<file path="src/rtl/tilelink_arbiter2.sv">
// Two-master TileLink-UL arbiter in front of block_ram: round-robin or fixed
// priority grant, zero-latency request forwarding, response steering by owner.
package tilelink_pkg;
  localparam logic [2:0] TL_PUT_FULL    = 3'd0;
  localparam logic [2:0] TL_PUT_PARTIAL = 3'd1;
  localparam logic [2:0] TL_GET         = 3'd4;
  localparam logic [2:0] TL_ACK         = 3'd0;
  localparam logic [2:0] TL_ACK_DATA    = 3'd1;

  typedef struct packed {
    logic        a_valid;
    logic [2:0]  a_opcode;
    logic [2:0]  a_param;
    logic [2:0]  a_size;
    logic [3:0]  a_source;
    logic [31:0] a_address;
    logic [3:0]  a_mask;
    logic [31:0] a_data;
  } tilelink_a;

  typedef struct packed {
    logic        d_valid;
    logic        d_ready;
    logic [2:0]  d_opcode;
    logic [1:0]  d_param;
    logic [2:0]  d_size;
    logic [3:0]  d_source;
    logic        d_sink;
    logic [31:0] d_data;
    logic        d_error;
  } tilelink_d;
endpackage

module tilelink_arbiter2
  import tilelink_pkg::*;
#(
  parameter bit          fixed_priority = 1'b0,
  parameter logic [31:0] addr_mask      = 32'hF0000000,
  parameter logic [31:0] addr_tag       = 32'h00000000
) (
  input  logic      clock,
  input  logic      reset,
  input  tilelink_a tla0,
  input  tilelink_a tla1,
  output tilelink_d tld0,
  output tilelink_d tld1,
  output tilelink_a ram_tla,
  input  tilelink_d ram_tld,
  output logic      stray_resp
);
  logic       rr_next_q, rr_next_d;
  logic       pend_valid_q, pend_valid_d;
  logic       pend_owner_q, pend_owner_d;
  logic       pend_local_err_q, pend_local_err_d;
  logic [3:0] pend_source_q, pend_source_d;
  logic [2:0] pend_size_q, pend_size_d;
  logic       stray_q, stray_d;

  logic      win, hit, accept;
  tilelink_a win_tla;
  tilelink_d resp, idle;

  // Grant is always shown, even with no requester, so a master raising
  // a_valid can be accepted in the same cycle.
  always_comb begin
    win = fixed_priority ? 1'b0 : rr_next_q;
    if (tla0.a_valid && !tla1.a_valid)      win = 1'b0;
    else if (tla1.a_valid && !tla0.a_valid) win = 1'b1;
    win_tla         = win ? tla1 : tla0;
    hit             = (win_tla.a_address & addr_mask) == addr_tag;
    accept          = win_tla.a_valid && !reset;
    ram_tla         = win_tla;
    ram_tla.a_valid = accept && hit;
  end

  always_comb begin
    rr_next_d        = rr_next_q;
    pend_valid_d     = accept;
    pend_owner_d     = win;
    pend_local_err_d = !hit;
    pend_source_d    = win_tla.a_source;
    pend_size_d      = win_tla.a_size;
    if (accept) rr_next_d = !win;
    // Unowned RAM beats are dropped but remembered.
    stray_d = stray_q || (ram_tld.d_valid && (!pend_valid_q || pend_local_err_q));
  end

  always_comb begin
    idle         = 'x;
    idle.d_valid = 1'b0;
    idle.d_error = 1'b0;
    idle.d_ready = 1'b0;
    resp         = ram_tld;
    if (pend_local_err_q) begin
      resp.d_opcode = TL_ACK_DATA;
      resp.d_param  = '0;
      resp.d_size   = pend_size_q;
      resp.d_source = pend_source_q;
      resp.d_sink   = 1'b0;
      resp.d_data   = '0;
      resp.d_error  = 1'b1;
    end
    resp.d_valid = 1'b1;
    resp.d_ready = 1'b0;
    tld0 = idle;
    tld1 = idle;
    if (pend_valid_q && !reset) begin
      if (pend_owner_q) tld1 = resp;
      else              tld0 = resp;
    end
    tld0.d_ready = !reset && !win;
    tld1.d_ready = !reset && win;
  end

  always_ff @(posedge clock) begin
    if (reset) begin
      rr_next_q        <= 1'b0;
      pend_valid_q     <= 1'b0;
      pend_owner_q     <= 1'b0;
      pend_local_err_q <= 1'b0;
      pend_source_q    <= '0;
      pend_size_q      <= '0;
      stray_q          <= 1'b0;
    end else begin
      rr_next_q        <= rr_next_d;
      pend_valid_q     <= pend_valid_d;
      pend_owner_q     <= pend_owner_d;
      pend_local_err_q <= pend_local_err_d;
      pend_source_q    <= pend_source_d;
      pend_size_q      <= pend_size_d;
      stray_q          <= stray_d;
    end
  end

  assign stray_resp = stray_q;
endmodule
</file>
<file path="config.mk">
export PLATFORM = asap7
export DESIGN_NAME = tilelink_arbiter2
export DESIGN_NICKNAME = d
export VERILOG_FILES = /design/src/rtl/tilelink_arbiter2.sv
export SDC_FILE = /design/constraint.sdc
export NUM_CORES = 1
export LEC_CHECK = 0
export BUFFER_PORTS_ARGS = -buffer_cell BUFx2_ASAP7_75t_R
export CORE_AREA = 3 3 13.3 13.5
export CORNER = TC
export CTS_CLUSTER_DIAMETER = 15
export DETAILED_ROUTE_END_ITERATION = 8
export DIE_AREA = 0 0 16.3 16.5
export PLACE_DENSITY = 0.8
export SYNTH_ARGS = -nofsm -noshare
export SYNTH_HDL_FRONTEND = slang
export SYNTH_SLANG_ARGS = --single-unit
</file>
<file path="constraint.sdc">
# times in ps, capacitances in fF
create_clock -name clock -period 325 [get_ports clock]
set_input_delay 48.75 -clock clock [delete_from_list [all_inputs] [get_ports clock]]
set_output_delay 48.75 -clock clock [all_outputs]
set_load 0.5 [all_outputs]
</file>
==> results of run 1 <==
## final cells by class
type                    instances  area share
repair buffers                403       0.476
inverters                       8     0.00642
flip-flops and latches         12      0.0553
well taps                      76      0.0349
multi-input cells             294       0.422
clock buffers                   4     0.00459
## state kept, by name (all words and copies together), names as in the netlist
| signal | flops |
|---|---|
| stray_resp | 1 |
| pend_valid_q | 1 |
| pend_owner_q | 1 |
| rr_next_q | 1 |
| pend_source_q | 4 |
| pend_size_q | 3 |
| pend_local_err_q | 1 |
## cells in the mapped netlist
library cell	instances
BUFx3	1
AO211x2	4
DFFHQNx1	12
BUFx2	37
OA211x2	5
AO21x1	84
OR3x1	4
OA21x2	7
AND2x2	102
MAJx2	2
NOR2x1	7
AOI211x1	1
BUFx12f	1
BUFx5	1
BUFx6f	3
INVx4	1
NAND2x1	1
INVx1	7
OR4x1	1
AND3x1	76
## placed cells by master (no fill, tap or decap), drive strengths merged
master,n
BUF,407
AND2,102
AO21,84
AND3,76
DFFHQN,12
INV,8
OA21,7
NOR2,7
OA211,5
AO211,4
OR3,4
MAJ,2
OR4,1
AOI211,1
NAND2,1
## kinds of logic (layout without fill, tap and decap cells)
kind of cell / Yosys count / count (layout) / synth area share
flip-flops: 12 / 12 / 0.102
adder cells (fa/ha/maj): 2 / 2 / 0.00767
AND/OR/NAND/NOR: 191 / 191 / 0.489
buffers and inverters: 51 / 415 / 0.117
AO/OA/AOI/OAI: 101 / 101 / 0.285
## metrics by stage
step	util	instance area [um2]
after floorplan	-	34.2
after global placement	0.595	62.6
after detailed placement	0.595	62.6
after global routing	0.604	63.6
final	0.604	63.6
after CTS	0.598	63.0
## report_power, final
group	total [mW]	switching [mW]	internal [mW]	leakage (nW)
Sequential	0.0489	0.00182	0.0471	2.78
Clock	0.0263	0.0139	0.0125	0.273
Combinational	0.207	0.0825	0.125	59.4
## timing repair
item | 4_1_cts | 5_1_grt
setup buffers | 0 | 2
resized for setup | 4 | 11
endpoints found under the setup margin | 7 | 47
pin swaps | 1 | 9
## layer usage
metal / GRT usage / wire [um] / vias to the layer above
M1: - / - / 1942
M4: 0.182 / 899 / 197
M5: 0.0925 / 403 / 6
M7: 0 / 0 / -
M2: 0.143 / 553 / 2195
M3: 0.138 / 727 / 591
M6: 0 / 0 / 0
## worst min-delay path by stage
stage,depth (start not counted),from,end,slack (ps)
after floorplan,1,tla0[81],pend_valid_q,60
after global placement,2,stray_resp,stray_resp,68
after detailed placement,2,stray_resp,stray_resp,68
after CTS,2,tla0[81],pend_valid_q,39
after global routing,2,tla0[81],pend_valid_q,38
final,2,tla0[81],pend_valid_q,39
## worst max-delay path, cell delays in order (launching register included)
cell and delay [ps]:
DFFHQNx1 69, MAJx2 48, BUFx12f 27, AND2x4 32
AO21x1 26, BUFx3 21
==> results.sh, run 1 <==
export IMPL_synthesis_area_um2=34.2
export IMPL_fp_dieArea_um2=269
export IMPL_detailedRoute_firstIterationViolations=280
export IMPL_clock_tree_from_tritoncts="done"
export IMPL_p_per_area_mw_per_mm2=4450
export IMPL_fin_worst_skew_ps=1.88
export IMPL_initial_core_util=0.325
export IMPL_worst_pin_slew_ps=112
export IMPL_antenna_violating_nets_remaining=0
export IMPL_detailed_placer_s_ending_hpwl_um=2410
export IMPL_antenna_diode_count=0
export IMPL_ys_seq_area_frac=0.102
export IMPL_clk_latency_ps=40
export IMPL_firstDrtPassIters=5
export IMPL_synthDominantCellAreaShare=0.261
export IMPL_grt_pass1_vias=4787
export IMPL_multiInputGateArea_um2=26.9
export IMPL_final_nets=936
export IMPL_min_period_over_period=1.01
export IMPL_totalNegativeSetupSlack_ps=-3.65
export IMPL_critical_path_arrival_ps=279
export IMPL_fmax_mhz=3050
export IMPL_worstPathRequired_ps=276
export IMPL_yosysTopAreaCell="AND2x2"
export IMPL_drv_max_cap_violation_count=0
export IMPL_buffer_ports_inserted=391
export IMPL_violations="setup timing"
export IMPL_drt_vias_per_instance=6.19
export IMPL_ir_drop_v=0.00142
export IMPL_timing_critical_path_fanout_max=46
export IMPL_largest_net_degree_at_the_start_of_global_routing=90
export IMPL_track_usage=0.107
export IMPL_timing_hold_worst_class="primary input to register"
export IMPL_grt_setup_unrepaired="yes"
export IMPL_max_transition_viols_final=0
export IMPL_die_width_um=16.3
export IMPL_synthTopCellsByArea="AND2x2 (26%), AO21x1 (21%), AND3x1 (19%), DFFHQNx1 (10%), BUFx2 (7.9%)"
export IMPL_static_leakage_power_nw=62.5
export IMPL_worstSetupStartpointType="register"
export IMPL_final_period_minus_worst_setup_slack_ps=328
export IMPL_power_total_mw=0.283
export IMPL_critical_path_endpoint_type="primary output"
export IMPL_fillCellCount=626
export IMPL_worst_r2r_setup_slack_ps=78
export IMPL_hold_slack_ps=39.4
export IMPL_clock_sink_count=12
export IMPL_synth_distinct_cells=20
export IMPL_floorplan_io_pins=393
export IMPL_clk_path_buf_depth=2
export IMPL_crit_path_start="rr_next_q"
export IMPL_instances_no_fill=797
export IMPL_grt_overflow_total=0
export IMPL_postSynthCellCount=357
export IMPL_chipHeight_um=16.5
export IMPL_r2r_start="rr_next_q"
export IMPL_routed_wire_length_per_instance_um=3.24
export IMPL_seqCellArea_um2=3.51
export IMPL_slew_limit_headroom=0.649
export IMPL_cts_root_buf="BUFx2"
export IMPL_replace_congestion=0.623
export IMPL_hold_buffers=0
export IMPL_wl_um=2590
export IMPL_final_setup_fails=2
export IMPL_placeableCoreArea_um2=105
export IMPL_ctsHtreeMaxLevel=1
export IMPL_grt_pass1_wl_um=3380
export IMPL_clock_transition_at_path_regs_ps=21
export IMPL_r2r_cell_count=7
export IMPL_ys_ff_latch=12
export IMPL_path_class="register to primary output"
export IMPL_routed_via_count=4931
export IMPL_hold_violations=0
export IMPL_synth_yosys_warnings=1
export IMPL_synth_fp_nets=571
export IMPL_drt_drc_violations_left=0
export IMPL_std_cell_rows=38
export IMPL_numCtsBuffers=3
export IMPL_postLayoutSetupSlackWorst_ps=-2.53
export IMPL_area_growth_syn_to_layout_pct=85.7
export IMPL_place_detailed_instances=791
export IMPL_post_route_cells_drive_above_1_share=0.735
export IMPL_pre_cts_ws_ps=32.5
export IMPL_regToRegEndpoint="pend_source_q[2]"
export IMPL_syn_area_per_cell_um2=0.0959
export IMPL_crit_end="ram_tla[74]"
export IMPL_status="finished, violations left"
Power figures use the tool's default switching activity.
==> run 2: changes to the inputs <==
SETUP_SLACK_MARGIN = 5.0   (was default)
==> results.sh, run 2 (synthesis results as in run 1) <==
export IMPL_largestRegisters="pend_source_q (4), pend_size_q (3)"
export IMPL_detailed_placer_s_ending_hpwl_um=2410
export IMPL_final_common_cell="BUFx2"
export IMPL_antenna_diode_count=0
export IMPL_largest_net_degree_at_the_start_of_global_routing=90
export IMPL_p_per_area_mw_per_mm2=4450
export IMPL_worstPathRequired_ps=276
export IMPL_hold_violations=0
export IMPL_grt_pass1_wl_um=3380
export IMPL_drt_drc_violations_left=0
export IMPL_cts_root_buf="BUFx2"
export IMPL_post_route_cells_drive_above_1_share=0.735
export IMPL_replace_congestion=0.623
export IMPL_fin_worst_skew_ps=1.85
export IMPL_max_transition_viols_final=0
export IMPL_clock_tree_from_tritoncts="done"
export IMPL_placeableCoreArea_um2=105
export IMPL_clk_latency_ps=40
export IMPL_initial_core_util=0.325
export IMPL_routed_wire_length_per_instance_um=3.25
export IMPL_final_period_minus_worst_setup_slack_ps=324
export IMPL_final_cell_utilization_of_the_core=0.605
export IMPL_clock_transition_at_path_regs_ps=21
export IMPL_static_leakage_power_nw=62.6
export IMPL_layout_cells_most_common_list="BUFx2 (392), AND2x2 (100), AO21x1 (84), AND3x1 (76), DFFHQNx1 (11)"
export IMPL_worst_pin_slew_ps=98.7
export IMPL_clock_sink_count=12
export IMPL_worst_path_largest_cell_delay_ps=69
export IMPL_timing_hold_worst_class="primary input to register"
export IMPL_min_period_over_period=0.997
export IMPL_fmax_mhz=3090
export IMPL_critical_path_arrival_ps=275
export IMPL_chipHeight_um=16.5
export IMPL_area_growth_syn_to_layout_pct=85.9
export IMPL_floorplan_io_pins=393
export IMPL_firstDrtPassIters=4
export IMPL_timing_critical_path_fanout_max=5
export IMPL_clk_path_buf_depth=2
export IMPL_max_reg_flops=4
export IMPL_largest_register_by_flop_count="pend_source_q"
export IMPL_antenna_violating_nets_remaining=0
export IMPL_ctsHtreeMaxLevel=1
export IMPL_cell_with_the_largest_stage_delay_on_the_worst_path="DFFHQNx1"
export IMPL_numCtsBuffers=3
export IMPL_final_nets=936
export IMPL_detailedRoute_firstIterationViolations=261
export IMPL_drt_vias_per_instance=6.19
export IMPL_instances_no_fill=797
export IMPL_wl_um=2590
export IMPL_grt_setup_unrepaired="yes"
export IMPL_ir_drop_v=0.00142
export IMPL_critical_path_endpoint_type="primary output"
export IMPL_routed_via_count=4937
export IMPL_std_cell_rows=38
export IMPL_place_detailed_instances=791
export IMPL_fp_dieArea_um2=269
export IMPL_buffer_ports_inserted=391
export IMPL_drv_max_cap_violation_count=0
export IMPL_die_width_um=16.3
export IMPL_grt_overflow_total=0
export IMPL_track_usage=0.107
export IMPL_path_class="register to primary output"
export IMPL_slew_limit_headroom=0.692
export IMPL_grt_pass1_vias=4787
export IMPL_final_setup_fails=0
export IMPL_status="complete, no violations"
export IMPL_hold_buffers=0
export IMPL_ordered_list_of_cells_on_the_worst_path="INVx2 -> AO211x2 -> OA211x2 -> OR4x1 -> AOI211x1 -> BUFx3"
export IMPL_worstSetupStartpointType="register"
[run 2: changes by cell type in the layout (fill, tap and decap cells not counted)]
cell	change
BUFx4f	-2
BUFx6f	+2
[run 2: path summary, 6_finish.rpt]
| check | depth (start not counted) | slack (ps) | end | from |
|---|---|---|---|---|
| worst max-delay path | 6 | 1 | ram_tla[81] | rr_next_q |
| worst min-delay path | 2 | 39 | pend_valid_q | tla0[81] |
| worst max register to register | 7 | 84 | pend_source_q[2] | rr_next_q |
| worst min register to register | 2 | 68 | stray_resp | stray_resp |
[run 2: cell type report]
type	instances	area (um2)
clock buffer	4	0.292
fill	629	41.6
inverter	8	0.408
multi-input combinational	294	26.9
sequential	12	3.51
tap	76	2.22
timing repair buffer	403	30.4
[run 2: worst max-delay path, delay by kind of cell, from the launching register on]
| family | cells | cell delay (ps) |
|---|---|---|
| and+or+nand+nor | 1 | 43 |
| DFF | 1 | 69 |
| buffers and inverters | 2 | 43 |
| AOI/OAI and AO/OA | 3 | 80 |
[run 2: per-layer routing]
layer	up-vias	routed length, um	track usage
M7	-	0	0
M6	0	0	0
M5	6	410	0.0925
M4	189	895	0.182
M3	575	716	0.138
M2	2225	563	0.143
M1	1942	-	-
[run 2: where the power goes]
group	switching (mW)	leakage, nW	internal, mW
clock	0.0138	0.273	0.0125
combinational	0.0824	59.6	0.125
sequential	0.00177	2.78	0.0471
[run 2: repair_timing]
| item | CTS | global route |
|---|---|---|
| resized for setup | 7 | 9 |
| pin swaps | 1 | 6 |
| setup buffers | 0 | 2 |
| setup endpoints to repair | 54 | 47 |
[run 2: stage by stage]
step	setup slack, ps	area [um2]	power, mW	setup TNS [ps]	hold slack, ps
2_1_floorplan	52.9	34.2	0.157	0	59.6
3_3_place_gp	33.0	62.6	0.253	0	67.5
3_5_place_dp	32.5	62.6	0.255	0	67.8
4_1_cts	0.0802	63.1	0.283	0	38.9
5_1_grt	-9.01	63.6	0.296	-46.5	38.1
6_report	1.10	63.6	0.283	0	39.4
==> run 3: changes to the inputs <==
--- a/config.mk
+++ b/config.mk
@@ -10,2 +10,3 @@
 export CORNER = TC
+export CTS_BUF_LIST = BUFx8_ASAP7_75t_R
 export CTS_CLUSTER_DIAMETER = 15
==> constraint.sdc (replaced) <==
# times in ps, capacitances in fF
create_clock -name clock -period 325 [get_ports clock]
set_input_delay 16.25 -clock clock [delete_from_list [all_inputs] [get_ports clock]]
set_output_delay 16.25 -clock clock [all_outputs]
set_load 0.5 [all_outputs]
==> results.sh, run 3 (synthesis results as in run 1) <==
export IMPL_largest_net_degree_at_the_start_of_global_routing=90
export IMPL_p_per_area_mw_per_mm2=4740
export IMPL_initial_core_util=0.325
export IMPL_area_growth_syn_to_layout_pct=84.5
export IMPL_worstSetupStartpointType="register"
export IMPL_cell_with_the_largest_stage_delay_on_the_worst_path="DFFHQNx2"
export IMPL_clock_sink_count=12
export IMPL_floorplan_io_pins=393
export IMPL_final_setup_fails=0
export IMPL_timing_critical_path_fanout_max=89
export IMPL_max_reg_flops=4
export IMPL_drt_drc_violations_left=0
export IMPL_drt_vias_per_instance=6.27
export IMPL_dpl_cell_area_um2=62.2
export IMPL_status="complete, no violations"
export IMPL_final_nets=935
export IMPL_critical_path_endpoint_type="primary output"
export IMPL_grt_overflow_total=0
export IMPL_post_route_cells_drive_above_1_share=0.733
export IMPL_antenna_violating_nets_remaining=0
export IMPL_grt_pass1_wl_um=3320
export IMPL_ir_drop_v=0.00137
export IMPL_min_period_over_period=0.930
export IMPL_track_usage=0.106
export IMPL_timing_hold_worst_class="primary input to register"
export IMPL_multiInputGateArea_um2=26.8
export IMPL_routed_via_count=4987
export IMPL_ordered_list_of_cells_on_the_worst_path="BUFx6f -> NOR2x1 -> AO21x1 -> AND2x2 -> BUFx2"
export IMPL_wl_um=2570
export IMPL_numCtsBuffers=3
export IMPL_slew_limit_headroom=0.478
export IMPL_placeableCoreArea_um2=105
export IMPL_hold_violations=0
export IMPL_static_leakage_power_nw=61.7
export IMPL_clock_transition_at_path_regs_ps=11
export IMPL_buffer_ports_inserted=391
export IMPL_final_common_cell="BUFx2"
export IMPL_hold_slack_ps=7.48
export IMPL_grt_setup_unrepaired="no"
export IMPL_replace_congestion=0.625
export IMPL_seqCellArea_um2=3.51
export IMPL_worstPathRequired_ps=309
export IMPL_drv_max_cap_violation_count=0
export IMPL_std_cell_rows=38
export IMPL_stdcell_area_um2=63.2
export IMPL_max_transition_viols_final=0
export IMPL_chipHeight_um=16.5
export IMPL_final_period_minus_worst_setup_slack_ps=302
export IMPL_firstDrtPassIters=4
export IMPL_worst_path_largest_cell_delay_ps=56
export IMPL_fillCellCount=586
export IMPL_fp_dieArea_um2=269
export IMPL_clk_path_buf_depth=2
export IMPL_detailed_placer_s_ending_hpwl_um=2390
export IMPL_cts_root_buf="BUFx8"
export IMPL_critical_path_arrival_ps=286
export IMPL_largestRegisters="pend_source_q (4), pend_size_q (3)"
export IMPL_die_width_um=16.3
export IMPL_hold_buffers=0
export IMPL_detailedRoute_firstIterationViolations=216
export IMPL_antenna_diode_count=0
export IMPL_fin_worst_skew_ps=0.384
export IMPL_layout_cells_most_common_list="BUFx2 (391), AND2x2 (102), AO21x1 (84), AND3x1 (76), DFFHQNx1 (11)"
export IMPL_fmax_mhz=3310
export IMPL_grt_pass1_vias=4649
export IMPL_totalNegativeSetupSlack_ps=0
export IMPL_ctsHtreeMaxLevel=1
export IMPL_clock_tree_from_tritoncts="done"
export IMPL_largest_register_by_flop_count="pend_source_q"
export IMPL_clk_latency_ps=42
export IMPL_routed_wire_length_per_instance_um=3.23
export IMPL_path_class="register to primary output"
export IMPL_worst_pin_slew_ps=167
run 3: cell count changes in the layout (fill, tap and decap cells not counted), sizes merged:
cell,previous run,this run
INV,8,9
BUF,407,405
run 3: path summary, 6_finish.rpt:
| kind | endpoint | from | slack [ps] | depth (start not counted) |
|---|---|---|---|---|
| hold reg to reg | stray_resp | stray_resp | 69 | 2 |
| hold / removal | pend_valid_q | tla0[81] | 7 | 2 |
| setup / recovery | tld1[38] | pend_local_err_q | 23 | 5 |
| setup reg to reg | pend_size_q[0] | rr_next_q | 75 | 5 |
run 3: through the flow:
stage | worst slack [ps] | utilization | std cells | power [mW]
2_1_floorplan | 85.4 | - | 357 | 0.157
3_3_place_gp | 55.6 | 0.591 | 788 | 0.251
3_5_place_dp | 51.2 | 0.591 | 788 | 0.253
4_1_cts | 7.60 | 0.596 | 792 | 0.300
5_1_grt | 16.2 | 0.600 | 796 | 0.313
6_report | 22.6 | 0.600 | 796 | 0.300
run 3: cell type report:
| class | count | share of cell area |
|---|---|---|
| Timing Repair Buffer | 402 | 0.470 |
| Inverter | 8 | 0.00646 |
| Tap cell | 76 | 0.0351 |
| Sequential cell | 12 | 0.0556 |
| Multi-Input combinational cell | 294 | 0.424 |
| Clock buffer | 3 | 0.00831 |
| Clock inverter | 1 | 0.000693 |
run 3: repair_timing:
| item | 4_1_cts | 5_1_grt |
|---|---|---|
| resized for setup | 0 | 2 |
| endpoints found under the setup margin | 0 | 3 |
| setup buffers | 0 | 4 |
run 3: power by group:
part | internal (mW) | switching [mW] | total [mW]
Sequential | 0.0476 | 0.00184 | 0.0495
Combinational | 0.122 | 0.0812 | 0.203
Clock | 0.0318 | 0.0152 | 0.0469
run 3: worst max-delay path, delay by kind of cell, from the launching register on:
| family | cells | cell delay [ps] |
|---|---|---|
| simple gates | 2 | 54 |
| flops | 1 | 56 |
| compound gates | 1 | 30 |
| buf+inv | 2 | 60 |
run 3: layer usage:
layer  wire (um)  up-vias  global-route usage  share of wire
M7             0        -                   0              0
M6             0        0                   0              0
M5           355        4              0.0794           0.14
M4           863      178               0.175           0.34
M3           759      550               0.142           0.30
M2           592     2315               0.148           0.23
M1             -     1940                   -              -
